--- src/rtl/bcd_stream_monitor.sv ---
// bcd_stream_monitor
//   Checks an incoming valid-qualified BCD digit stream for +1 (mod 10)
//   progression. Locks after LOCK_CNT consecutive correct steps and drops
//   back to hunting after UNLOCK_CNT consecutive bad digits while locked.
//   Flags illegal codes (10..15) and sequence breaks.
//
// Build option:
//   BCD_MON_ERRCNT_EN  defined   -> saturating err_count with synchronous clear
//                      undefined -> err_count tied to 0, clear ignored
//
// Ports:
//   clk        rising-edge clock
//   rst_n      asynchronous active-low reset
//   in_valid   bcd_in is sampled this cycle
//   bcd_in     incoming digit
//   clear      synchronous clear of err_count
//   locked     high while in LOCKED
//   seq_err    one-cycle pulse, bad digit while LOCKED
//   code_err   one-cycle pulse, illegal code sampled
//   err_count  saturating count of seq_err pulses
//   expected   next expected digit, 0 in IDLE
//
// state  | meaning
// -------+------------------------------------------------------------
// IDLE   | no history; next legal digit seeds the reference
// HUNT   | reference seeded, counting consecutive correct steps
// LOCKED | stream tracked; mismatches raise seq_err
module bcd_stream_monitor #(
   parameter int unsigned LOCK_CNT   = 4,
   parameter int unsigned UNLOCK_CNT = 2,
   parameter int unsigned ERR_W      = 8
) (
   input  logic             clk,
   input  logic             rst_n,
   input  logic             in_valid,
   input  logic [3:0]       bcd_in,
   input  logic             clear,
   output logic             locked,
   output logic             seq_err,
   output logic             code_err,
   output logic [ERR_W-1:0] err_count,
   output logic [3:0]       expected
);

   typedef enum logic [1:0] {
      ST_IDLE   = 2'd0,
      ST_HUNT   = 2'd1,
      ST_LOCKED = 2'd2
   } state_t;

   localparam logic [3:0] LOCK_C   = LOCK_CNT[3:0];
   localparam logic [3:0] UNLOCK_C = UNLOCK_CNT[3:0];

   function automatic logic [3:0] bcd_succ(input logic [3:0] v);
      return (v == 4'd9) ? 4'd0 : v + 4'd1;
   endfunction

   state_t     state_q, state_d;
   logic [3:0] ref_q, ref_d;
   logic [3:0] good_q, good_d;
   logic [3:0] bad_q, bad_d;
   logic       seq_d, code_d;
   logic       locked_q, seq_q, code_q;
   logic [3:0] expected_q, expected_d;

   logic       legal;
   logic [3:0] exp_cur;
   logic       match;

   assign legal   = (bcd_in <= 4'd9);
   assign exp_cur = bcd_succ(ref_q);
   assign match   = (bcd_in == exp_cur);

   always_comb begin
      state_d = state_q;
      ref_d   = ref_q;
      good_d  = good_q;
      bad_d   = bad_q;
      seq_d   = 1'b0;
      code_d  = 1'b0;
      if (in_valid) begin
         case (state_q)
            ST_IDLE: begin
               if (legal) begin
                  ref_d   = bcd_in;
                  good_d  = 4'd0;
                  state_d = ST_HUNT;
               end else begin
                  code_d = 1'b1;
               end
            end
            ST_HUNT: begin
               if (!legal) begin
                  code_d  = 1'b1;
                  state_d = ST_IDLE;
               end else if (match) begin
                  ref_d  = bcd_in;
                  good_d = good_q + 4'd1;
                  if (good_d == LOCK_C) begin
                     state_d = ST_LOCKED;
                     bad_d   = 4'd0;
                  end
               end else begin
                  // reseed on a legal mismatch; not an error before lock
                  ref_d  = bcd_in;
                  good_d = 4'd0;
               end
            end
            ST_LOCKED: begin
               if (match) begin
                  ref_d = bcd_in;
                  bad_d = 4'd0;
               end else begin
                  seq_d  = 1'b1;
                  code_d = !legal;
                  // illegal codes coast on the predicted digit, legal ones resync
                  ref_d  = legal ? bcd_in : exp_cur;
                  bad_d  = bad_q + 4'd1;
                  if (bad_d == UNLOCK_C) begin
                     state_d = ST_HUNT;
                     good_d  = 4'd0;
                  end
               end
            end
            default: state_d = ST_IDLE;
         endcase
      end
   end

   assign expected_d = (state_d == ST_IDLE) ? 4'd0 : bcd_succ(ref_d);

   always_ff @(posedge clk or negedge rst_n) begin
      if (!rst_n) begin
         state_q    <= ST_IDLE;
         ref_q      <= 4'd0;
         good_q     <= 4'd0;
         bad_q      <= 4'd0;
         locked_q   <= 1'b0;
         seq_q      <= 1'b0;
         code_q     <= 1'b0;
         expected_q <= 4'd0;
      end else begin
         state_q    <= state_d;
         ref_q      <= ref_d;
         good_q     <= good_d;
         bad_q      <= bad_d;
         locked_q   <= (state_d == ST_LOCKED);
         seq_q      <= seq_d;
         code_q     <= code_d;
         expected_q <= expected_d;
      end
   end

   assign locked   = locked_q;
   assign seq_err  = seq_q;
   assign code_err = code_q;
   assign expected = expected_q;

`ifdef BCD_MON_ERRCNT_EN
   logic [ERR_W-1:0] err_q, err_d;

   always_comb begin
      err_d = err_q;
      if (clear) begin
         err_d = '0;
      end else if (seq_d && (err_q != {ERR_W{1'b1}})) begin
         err_d = err_q + 1'b1;
      end
   end

   always_ff @(posedge clk or negedge rst_n) begin
      if (!rst_n) begin
         err_q <= '0;
      end else begin
         err_q <= err_d;
      end
   end

   assign err_count = err_q;
`else
   logic unused_clear;
   assign unused_clear = clear;
   assign err_count    = '0;
`endif

endmodule

--- config.mk ---
export PLATFORM = asap7
export DESIGN_NAME = bcd_stream_monitor
export DESIGN_NICKNAME = d
export VERILOG_FILES = /design/src/rtl/bcd_stream_monitor.sv
export SDC_FILE = /design/constraint.sdc
export NUM_CORES = 1
export LEC_CHECK = 0
export ABC_AREA = 1
export ABC_CLOCK_PERIOD_IN_PS = 570
export BUFFER_PORTS_ARGS = -buffer_cell BUFx3_ASAP7_75t_R
export CAP_MARGIN = 20
export CELL_PAD_IN_SITES_DETAIL_PLACEMENT = 1
export CELL_PAD_IN_SITES_GLOBAL_PLACEMENT = 1
export CORE_MARGIN = 1
export CORE_UTILIZATION = 35
export CORNER = BC
export CTS_BUF_LIST = BUFx4_ASAP7_75t_R
export CTS_CLUSTER_DIAMETER = 5
export DETAILED_ROUTE_END_ITERATION = 7
export PLACE_DENSITY = 0.73
export SLEW_MARGIN = 10
export SYNTH_ARGS = -nofsm -noshare
export SYNTH_HDL_FRONTEND = slang
export SYNTH_SLANG_ARGS = --single-unit
--- constraint.sdc ---
# times in ps, capacitances in fF
create_clock -name clk -period 570 [get_ports clk]
set_clock_uncertainty 5 [all_clocks]
set_input_delay 57 -clock clk [delete_from_list [all_inputs] [get_ports clk]]
set_output_delay 57 -clock clk [all_outputs]
set_load 5 [all_outputs]
==> results by group, run 1 <==
STA
  – Slew headroom: between 70% and 80%
  – Peak Freq: about 3800 MHz
  – Worst slew pin tran: about 80 ps
  – Unrepaired setup endpoints after global routing: no
  – Tcrit/Tclk final: 46.4%
  – Setup TNS: 0 ps
  – Final setup vio count: 0
  – Hold Violations, Final: 0
  – Final Max Tran Viols: 0
  – Final critical-path required period: roughly 260 ps

Setup path
  – Startpoint types: flip-flop
  – WS Path Type: flip-flop to flip-flop
  – Crit-path max FO: 9
  – CP max stage cell: DFFASRHQNx1
  – Worst Reg2Reg Path Length in Cells: 10
  – Reg2reg start: ref_q[0]$_DFF_PN0_
  – CP bufs+invs: 1
  – Data arrival time of the critical path: between 200 and 300 ps
  – CP Cell Sequence: OAI21x1 -> INVx3 -> OAI21x1 -> NAND3x1 -> NAND2x2 -> NAND2x2 -> OAI21x1 -> NOR2x1 -> OAI21x1 -> AND2x4
  – CP max stage delay: approximately 75 ps
  – Cell mode on critical path: OAI21x1
  – Kind of end point of the critical path: flip-flop
  – Reg2reg setup slack: 305 ps
  – Critical path's top delay family: compound AO/OA/AOI/OAI gates
  – RR Endpoint: locked$_DFF_PN0_
  – Critical Path RT: around 590 ps

Place
  – Dpl cells: a little under 300
  – Final GP Congestion: roughly 0.53
  – Post-DP HPWL: between 300 and 400 µm
  – PortBufs: 13

Logic synthesis
  – Asr flop ratio synth: 100%
  – Synth area leaders: DFFASRHQNx1 (32%), NAND2x1 (9.1%), OAI21x1 (8.4%)
  – Most frequent cell after synthesis: INVx1
  – Most used DFF post-synth: DFFASRHQNx1
  – Largest area contributor in the netlist: DFFASRHQNx1
  – Synth warn: 1
  – Distinct cells, synth: 33
  – Sequential share of the synthesized area: a little under a third
  – Seq cells post-synth: 21
  – Mean Syn Cell Area: around 0.12 µm²
  – Cells after Synth: 211
  – Mapped Area: ~25 µm²
  – Commonest cells in the synthesized netlist: INVx1 (44), NAND2x1 (26), DFFASRHQNx1 (21)
  – Post-synth top area share: a little under a third

GRT
  – Gr usage total: between 4 and 5%
  – Largest net degree at the start of global routing: 22
  – Total congestion overflow: 0
  – Vias in the first global route: approximately 1500
  – First-pass GRT wire length: 664 µm

Clock tree
  – CTS tree: done
  – Sink Count: 21
  – Setup bufs post-CTS: 0
  – Root buf cell: BUFx4
  – Cts bufs inserted: 3
  – H-tree depth: 1
  – Clock transition at path regs: 19 ps
  – Clock Path Buffers: 2
  – Cts-stage hold buffer count: 0
  – Worst-Skew Late Latency: between 40 and 50 ps
  – Post_cts resized: 0

Cells and area
  – Antenna cell count: 0
  – Fraction of layout cells with a size suffix above 1: between 20% and 30%
  – Fin cells: around 300
  – Nets: around 250
  – P&R area growth vs syn: 12.3%

Floorplanning
  – Top-level port count: 23
  – Core area: 70.5 µm²
  – Die area: about 110 µm²
  – Rows: 31
  – Die extent in y: roughly 10 µm
  – Die extent in x: 10.5 µm
  – Initial Util: between 30% and 40%

Job
  – Max-Cap Viols: 0

Route
  – Routed WL: about 390 µm
  – ANT nets after route: 0
  – Post-route DRC violation count: 0
  – Vias: about 1600
  – Vias per cell: around 5.2
  – Initial DRC Count: 19
  – M4 routed WL: 20 µm
  – Routed M2 length: between 150 and 200 µm
  – DR WL M3: slightly below 200 µm
  – 1st-pass router iterations: 2
  – Routed WL per cell: between 1 and 1.5 µm

Hold path
  – Min-Delay Path Class: primary input to asynchronous set/reset pin

Power and ir drop
  – Leak: 13.4 nW
  – Worst VDD drop: 0.00150 V
  – Power Dens Cells: ~8700 mW/mm²

Run status
  – Status: finished, final reports clean
==> flip-flops by register name (all words and copies together) (netlist names) <==
signal	flops
bad_q	4
code_err	1
expected	4
good_q	4
locked	1
ref_q	4
seq_err	1
state_q	2
==> metrics by stage <==
| stage | hold WS, ps | area [µm²] | total power [mW] | utilization [%] | worst slack (ps) |
|---|---|---|---|---|---|
| 2_1_floorplan | 35.1 | 26.3 | 0.205 | - | 341 |
| 3_3_place_gp | 37.6 | 27.8 | 0.215 | 39.4 | 308 |
| 3_5_place_dp | 38.2 | 27.8 | 0.216 | 39.4 | 306 |
| 4_1_cts | 14.1 | 28.2 | 0.249 | 40.0 | 305 |
| 5_1_grt | 13.5 | 28.2 | 0.256 | 40.0 | 294 |
| 6_report | 13.1 | 28.2 | 0.246 | 40.0 | 305 |
==> metal layers <==
metal  up-vias  part of all wire (%)  global-route usage, %
M6           0                     0                      0
M4          12                   5.1                   1.84
M5           0                   2.3                  0.918
M3          44                    51                   9.62
M2         851                    42                   10.0
M7           -                     0                      0
M1         655                     -                      -
==> cells in the final DEF (no fill, tap or decap) <==
| cell type | n |
|---|---|
| OR2x2 | 2 |
| TIELOx1 | 8 |
| INVx4 | 1 |
| AND2x4 | 1 |
| NAND2x2 | 7 |
| AND3x1 | 4 |
| XNOR2x2 | 1 |
| AO21x2 | 1 |
| AOI21x1 | 14 |
| DFFASRHQNx1 | 21 |
| OA21x2 | 3 |
| OA211x2 | 1 |
| AND2x2 | 5 |
| XOR2x2 | 4 |
| NAND3x1 | 3 |
| NOR2x1 | 17 |
| NAND2x1 | 26 |
| OR3x1 | 1 |
| AND4x1 | 2 |
| AO21x1 | 5 |
| INVx2 | 4 |
| NOR3x1 | 1 |
| NOR2x2 | 3 |
| INVx3 | 2 |
| OAI21x1 | 18 |
| INVx1 | 44 |
| OR4x1 | 1 |
| OAI22x1 | 2 |
| TIEHIx1 | 21 |
| XOR2x1 | 1 |
| BUFx3 | 13 |
| BUFx4 | 3 |
==> area by class of cell <==
class	count	area, µm²
clock buffers	3	0.306
tie cells	29	1.27
clock inverters	1	0.0875
well taps	62	1.81
repair buffers	13	1.14
flip-flops and latches	21	7.96
inverters	50	2.30
fillers	477	42.3
multi-input cells	123	13.3
==> worst reg2reg max path: stages, from the launching register on <==
cell and delay (ps):
DFFASRHQNx1 75, OAI21x1 32, INVx3 11, OAI21x1 16, NAND3x1 13, NAND2x2 16
NAND2x2 11, OAI21x1 17, NOR2x1 12, OAI21x1 27, AND2x4 19
==> cell families after synthesis <==
logic type	count (synthesis)	synth area share (%)
buffers and inverters	65	14.9
XOR/XNOR	6	3.89
flip-flops	21	31.7
other	2	0.348
AO/OA/AOI/OAI	44	19.9
AND/OR/NAND/NOR	73	29.3
==> power by group <==
group	leakage [nW]	switching, mW	internal (mW)
Sequential	2.28	0.0142	0.0604
Clock	0.294	0.0191	0.0138
Combinational	10.8	0.0889	0.0501
==> worst max-delay path by stage <==
stage | start | to | slack [ps] | cells past startpoint
2_1_floorplan | ref_q[0]$_DFF_PN0_ | locked$_DFF_PN0_ | 341 | 11
3_3_place_gp | ref_q[0]$_DFF_PN0_ | locked$_DFF_PN0_ | 308 | 10
3_5_place_dp | ref_q[0]$_DFF_PN0_ | locked$_DFF_PN0_ | 306 | 10
4_1_cts | ref_q[0]$_DFF_PN0_ | locked$_DFF_PN0_ | 305 | 10
5_1_grt | ref_q[0]$_DFF_PN0_ | locked$_DFF_PN0_ | 294 | 10
6_report | ref_q[0]$_DFF_PN0_ | locked$_DFF_PN0_ | 305 | 10
Power figures use the tool's default switching activity.
==> run 2, diff against run 1 <==
- ABC_AREA: 1 -> 0
- ABC_CLOCK_PERIOD_IN_PS: 570 -> 235
- PLACE_DENSITY: 0.73 -> 0.75
- clock period: 570 -> 235 ps (I/O delays scaled with it)
==> run 2 against run 1 <==
The flow now finishes with violations (negative setup slack). Register-to-register slack worse by 310 ps. Die area down 7.3%. Sequential share of layout area up 0.40 points. Global-route usage up 1.2 points. Routed wire length up 18%. Sequential cell count unchanged. Combinational power up 44%. Fmax up 8.4%. Core utilization up 4.1 points. Via count up 12%. Synthesized cell count down 16%. Largest cell class unchanged.
==> results by group, run 2 <==
Run status
  – Status: finished with violations
  – Failing checks: negative setup slack

STA
  – Unrepaired setup endpoints after global routing: yes
  – Peak Freq: just over 4000 MHz
  – Slew headroom: 78.4%
  – Final setup vio count: 9
  – Final critical-path required period: ~240 ps
  – Final Max Tran Viols: 0
  – Tcrit/Tclk final: 104%
  – Worst slew pin tran: approximately 70 ps
  – Hold Violations, Final: 0
  – Setup ws final: -9.13 ps

Job
  – Max-Cap Viols: 0

Cells and area
  – Nets: between 200 and 250
  – Core Util, Final: ~44%
  – Commonest non-fill, non-tap cell in the layout: BUFx3
  – Fraction of layout cells with a size suffix above 1: ~36%
  – Antenna cell count: 0
  – P&R area growth vs syn: 21.6%
  – Post-Layout Inst Area: 27.8 µm²
  – Most frequent cells in the layout: BUFx3 (32), INVx1 (24), DFFASRHQNx1 (21), TIEHIx1 (21), OA21x2 (14)

Logic synthesis
  – Mapped Area: about 23 µm²
  – Sequential share of the synthesized area: roughly a third
  – Commonest cells in the synthesized netlist: INVx1 (24), DFFASRHQNx1 (21), OA21x2 (14)
  – Asr flop ratio synth: between 90% and 100%
  – Cells after Synth: ~180
  – Most frequent cell after synthesis: INVx1
  – Mean Syn Cell Area: 0.128 µm²
  – Distinct cells, synth: 35
  – Synth area leaders: DFFASRHQNx1 (35%), OA21x2 (6.2%), AO21x1 (4.6%)
  – Largest area contributor in the netlist: DFFASRHQNx1
  – Post-synth top area share: 34.8%
  – Synth warn: 1
  – Most used DFF post-synth: DFFASRHQNx1
  – Seq cells post-synth: 21

GRT
  – Gr usage total: under 10%
  – Vias in the first global route: ~1700
  – First-pass GRT wire length: 766 µm
  – Total congestion overflow: 0
  – Largest net degree at the start of global routing: 22

Clock tree
  – Clock transition at path regs: about 17 ps
  – H-tree depth: 1
  – Cts bufs inserted: 3
  – Clock Path Buffers: 2
  – CTS tree: done
  – Worst-Skew Late Latency: about 40 ps
  – Root buf cell: BUFx4
  – Sink Count: 21

Power and ir drop
  – Power Dens Cells: about 15000 mW/mm²
  – Leak: 13.8 nW
  – Worst VDD drop: a little over 0.003 V

Floorplanning
  – Die area: 102 µm²
  – Top-level port count: 23
  – Initial Util: approximately 36%
  – Die extent in y: between 10 and 15 µm
  – Rows: 29
  – Die extent in x: between 10 and 15 µm
  – Core area: 63.0 µm²

Place
  – Placement Setup Slack: -11.1 ps
  – Placed instance area: between 20 and 30 µm²
  – Post-DP HPWL: approximately 360 µm
  – Final GP Congestion: slightly below 0.5
  – PortBufs: 13

Route
  – Post-route DRC violation count: 0
  – ANT nets after route: 0
  – Vias: approximately 1800
  – Routed WL: 464 µm
  – Vias per cell: between 6 and 7
  – Routed WL per cell: between 1.5 and 2 µm
  – 1st-pass router iterations: 2
  – Initial DRC Count: between 60 and 70

Setup path
  – Kind of end point of the critical path: flip-flop
  – Data arrival time of the critical path: approximately 270 ps
  – Startpoint types: flip-flop
  – CP max stage cell: DFFASRHQNx1
  – WS Path Type: flip-flop to flip-flop
  – Critical path's top delay family: simple AND/OR/NAND/NOR gates
  – Crit-path max FO: 7
  – CP Cell Sequence: BUFx3 -> OR4x1 -> OA211x2 -> XNOR2x2 -> NOR3x1 -> AND5x1 -> AO21x1
  – Reg2reg setup slack: -9 ps
  – CP max stage delay: 52 ps
  – Critical Path RT: 257 ps
  – CP bufs+invs: 1

Hold path
  – Min-Delay Path Class: primary input to flip-flop
run 2: worst paths after layout:
check	from	end	depth (start not counted)
setup / recovery	ref_q[2]$_DFF_PN0_	good_q[3]$_DFFE_PN0P_	7
hold / removal	in_valid	seq_err$_DFF_PN0_	2
setup reg to reg	ref_q[2]$_DFF_PN0_	good_q[3]$_DFFE_PN0P_	7
hold reg to reg	good_q[3]$_DFFE_PN0P_	good_q[3]$_DFFE_PN0P_	2
max in group asynchronous	rst_n	good_q[0]$_DFFE_PN0P_	3
min in group asynchronous	rst_n	seq_err$_DFF_PN0_	3
run 2: power by group:
part / internal (mW) / switching [mW] / total (mW)
clock: 0.0408 / 0.0419 / 0.0827
combinational: 0.0979 / 0.102 / 0.200
sequential: 0.116 / 0.0171 / 0.133
run 2: timing repair:
action                                  CTS  global route
setup buffers                             2             1
endpoints found under the setup margin   12            13
pin swaps                                 6             0
endpoints found under the hold margin    21             0
hold buffers                              2             0
gates resized for setup                   1             1
run 2: final cells by class:
type	instances	area (µm²)
clock buffers	4	0.408
fillers	448	35.2
inverters	26	1.20
multi-input cells	110	11.9
flip-flops and latches	21	7.96
well taps	58	1.69
tie cells	29	1.27
repair buffers	37	3.38
run 2: cells by family after synthesis:
| logic type | after synthesis | share of synthesized area (%) |
|---|---|---|
| AOI/OAI and AO/OA | 57 | 28.9 |
| buffers and inverters | 45 | 13.1 |
| other | 2 | 0.383 |
| xor gates and xnor gates | 3 | 2.10 |
| and+or+nand+nor | 50 | 20.7 |
| DFF | 21 | 34.8 |
run 2: layer usage:
metal | track usage (%) | wire [µm]
M2 | 12.5 | 184
M3 | 12.6 | 236
M4 | 1.58 | 32
M5 | 1.69 | 11
M6 | 0 | 0
M7 | 0 | 0
run 2: stage by stage:
| step | TNS [ps] | hold slack [ps] | std cells | power, mW |
|---|---|---|---|---|
| global placement | -25.3 | 22.9 | 276 | 0.326 |
| detailed placement | -46.8 | 22.8 | 276 | 0.328 |
| floorplan | 0 | 1.60 | 205 | 0.290 |
| CTS | -27.6 | 4.52 | 284 | 0.416 |
| global route | -91.2 | 5.35 | 285 | 0.430 |
| finish | -36.9 | 4.12 | 285 | 0.416 |
==> run 3, diff against run 2 <==
- SETUP_SLACK_MARGIN: default -> 20.0
==> run 3 against run 2 <==
Global-route usage fell by 0.25 points. Largest power group unchanged. Sequential power barely moved. Die area did not move. Critical path type unchanged. Final cell count rose by 0.35%. Via count fell by 1.9%. The flow still finishes with violations (negative setup slack).
==> results by group, run 3 (same netlist as run 2, synthesis figures left out) <==
Run status
  – Status: finished with violations
  – Failing checks: negative setup slack

Setup path
  – CP Cell Sequence: BUFx3 -> OA21x2 -> OA211x2 -> XNOR2x2 -> BUFx3 -> OAI21x1 -> AO221x1 -> AO21x1
  – CP max stage delay: roughly 54 ps
  – WS Path Type: flip-flop to flip-flop
  – Worst Reg2Reg Path Length in Cells: 8
  – CP bufs+invs: 2
  – Critical Path RT: 257 ps
  – Data arrival time of the critical path: 260 ps
  – CP max stage cell: DFFASRHQNx1
  – Crit-path max FO: 7
  – Stages on worst setup path: 8
  – Startpoint types: flip-flop
  – RR Endpoint: good_q[2]$_DFFE_PN0P_
  – Kind of end point of the critical path: flip-flop
  – Cell mode on critical path: BUFx3
  – Critical path's top delay family: compound AO/OA/AOI/OAI gates
  – Reg2reg start: ref_q[2]$_DFF_PN0_
  – Reg2reg setup slack: -3 ps

Route
  – Routed WL: around 440 µm
  – Initial DRC Count: 56
  – Routed WL per cell: between 1.5 and 2 µm
  – Vias: around 1700
  – ANT nets after route: 0
  – Vias per cell: roughly 6.0
  – Post-route DRC violation count: 0
  – 1st-pass router iterations: 2

Place
  – Dpl cells: 275
  – Post-DP HPWL: ~330 µm
  – Final GP Congestion: around 0.52
  – PortBufs: 13

Cells and area
  – Antenna cell count: 0
  – Core Util, Final: between 40% and 50%
  – Nets: around 240
  – Fraction of layout cells with a size suffix above 1: a little under two fifths
  – Most frequent cells in the layout: BUFx3 (30), INVx1 (22), DFFASRHQNx1 (21), TIEHIx1 (21), OA21x2 (14)
  – P&R area growth vs syn: 23.4%
  – Fill cells: around 450
  – Commonest non-fill, non-tap cell in the layout: BUFx3
  – Fin cells: 286

Clock tree
  – Clock transition at path regs: roughly 17 ps
  – Worst-Skew Late Latency: about 39 ps
  – CTS tree: done
  – Sink Count: 21
  – Cts bufs inserted: 3
  – Clock Path Buffers: 2
  – H-tree depth: 1
  – Root buf cell: BUFx4

Floorplanning
  – Top-level port count: 23
  – Rows: 29
  – Die extent in y: 10.1 µm
  – Die extent in x: between 10 and 15 µm
  – Initial Util: 36.3%
  – Die area: 102 µm²
  – Core area: ~63 µm²

STA
  – Worst slew pin tran: slightly above 70 ps
  – Setup ws final: -2.69 ps
  – Peak Freq: 4210 MHz
  – Final critical-path required period: between 200 and 250 ps
  – Tcrit/Tclk final: 101%
  – Unrepaired setup endpoints after global routing: yes
  – Slew headroom: 77.8%
  – Final setup vio count: 7
  – Hold Violations, Final: 0
  – Final Max Tran Viols: 0

GRT
  – Largest net degree at the start of global routing: 22
  – Total congestion overflow: 0
  – Vias in the first global route: 1613
  – First-pass GRT wire length: 722 µm
  – Gr usage total: roughly 5.6%

Power and ir drop
  – Leak: around 14 nW
  – Worst VDD drop: about 0.0028 V
  – Power Dens Cells: between 15000 and 20000 mW/mm²

Job
  – Max-Cap Viols: 0

Hold path
  – Hold Path Depth: 2
  – Hold Startpoint: in_valid
  – Destination of the worst hold path: seq_err$_DFF_PN0_
  – Min-Delay Path Class: primary input to flip-flop
==> run 3: changes by cell type in the layout (fill, tap and decap cells not counted), sizes merged <==
cell	before	now
BUF	41	42
==> run 3: repair_timing <==
action / CTS / global route
endpoints found under the hold margin: 21 / 0
setup endpoints to repair: 15 / 16
hold buffers: 2 / 0
pin swaps: 24 / 4
setup buffers: 5 / 0
resized for setup: 1 / 1
==> run 3: per-stage QoR <==
stage / setup TNS, ps / total power, mW / hold slack, ps / worst slack [ps] / cell area [µm²]
after floorplan: 0 / 0.294 / 1.60 / 4.09 / 24.2
after global placement: -4.58 / 0.331 / 23.2 / -2.62 / 27.0
after detailed placement: -4.00 / 0.332 / 23.2 / -2.35 / 27.0
after CTS: -4.23 / 0.432 / 2.50 / -2.71 / 28.2
after global routing: -65.8 / 0.446 / 3.35 / -8.41 / 28.2
final: -11.3 / 0.430 / 3.32 / -2.69 / 28.2
==> run 3: worst max path at each step <==
stage,from,endpoint,slack (ps)
global placement,ref_q[1]$_DFF_PN0_,bad_q[2]$_DFFE_PN0P_,-3
CTS,ref_q[1]$_DFF_PN0_,bad_q[2]$_DFFE_PN0P_,-3
detailed placement,ref_q[1]$_DFF_PN0_,bad_q[2]$_DFFE_PN0P_,-2
finish,ref_q[2]$_DFF_PN0_,good_q[2]$_DFFE_PN0P_,-3
global route,ref_q[1]$_DFF_PN0_,bad_q[2]$_DFFE_PN0P_,-8
floorplan,ref_q[2]$_DFF_PN0_,locked$_DFF_PN0_,4
==> run 3: per-layer routing <==
metal / global-route usage, % / up-vias / wire length (µm)
M2: 12.6 / 972 / 181
M3: 11.1 / 52 / 213
M1: - / 683 / -
M7: 0 / - / 0
M6: 0 / 0 / 0
M5: 2.41 / 0 / 16
M4: 1.30 / 15 / 25
==> run 3: area by class of cell <==
type,instances,area (µm²),area share (%)
tie cells,29,1.27,4.50
multi-input cells,110,12.0,42.6
clock buffers,4,0.408,1.45
repair buffers,38,3.65,12.9
flip-flops and latches,21,7.96,28.2
well taps,58,1.69,5.99
inverters,26,1.22,4.34
==> run 3: worst reg2reg max path, stage delays in order (launching register included) <==
cell and delay, ps:
DFFASRHQNx1 54, BUFx3 25, OA21x2 19, OA211x2 24
XNOR2x2 26, BUFx3 17, OAI21x1 16, AO221x1 25
AO21x1 14
==> run 3: where the power goes <==
group          total (mW)  internal, mW  switching (mW)
clock network      0.0830        0.0408          0.0422
registers           0.134         0.116          0.0174
logic               0.213         0.108           0.105
total               0.430         0.265           0.165
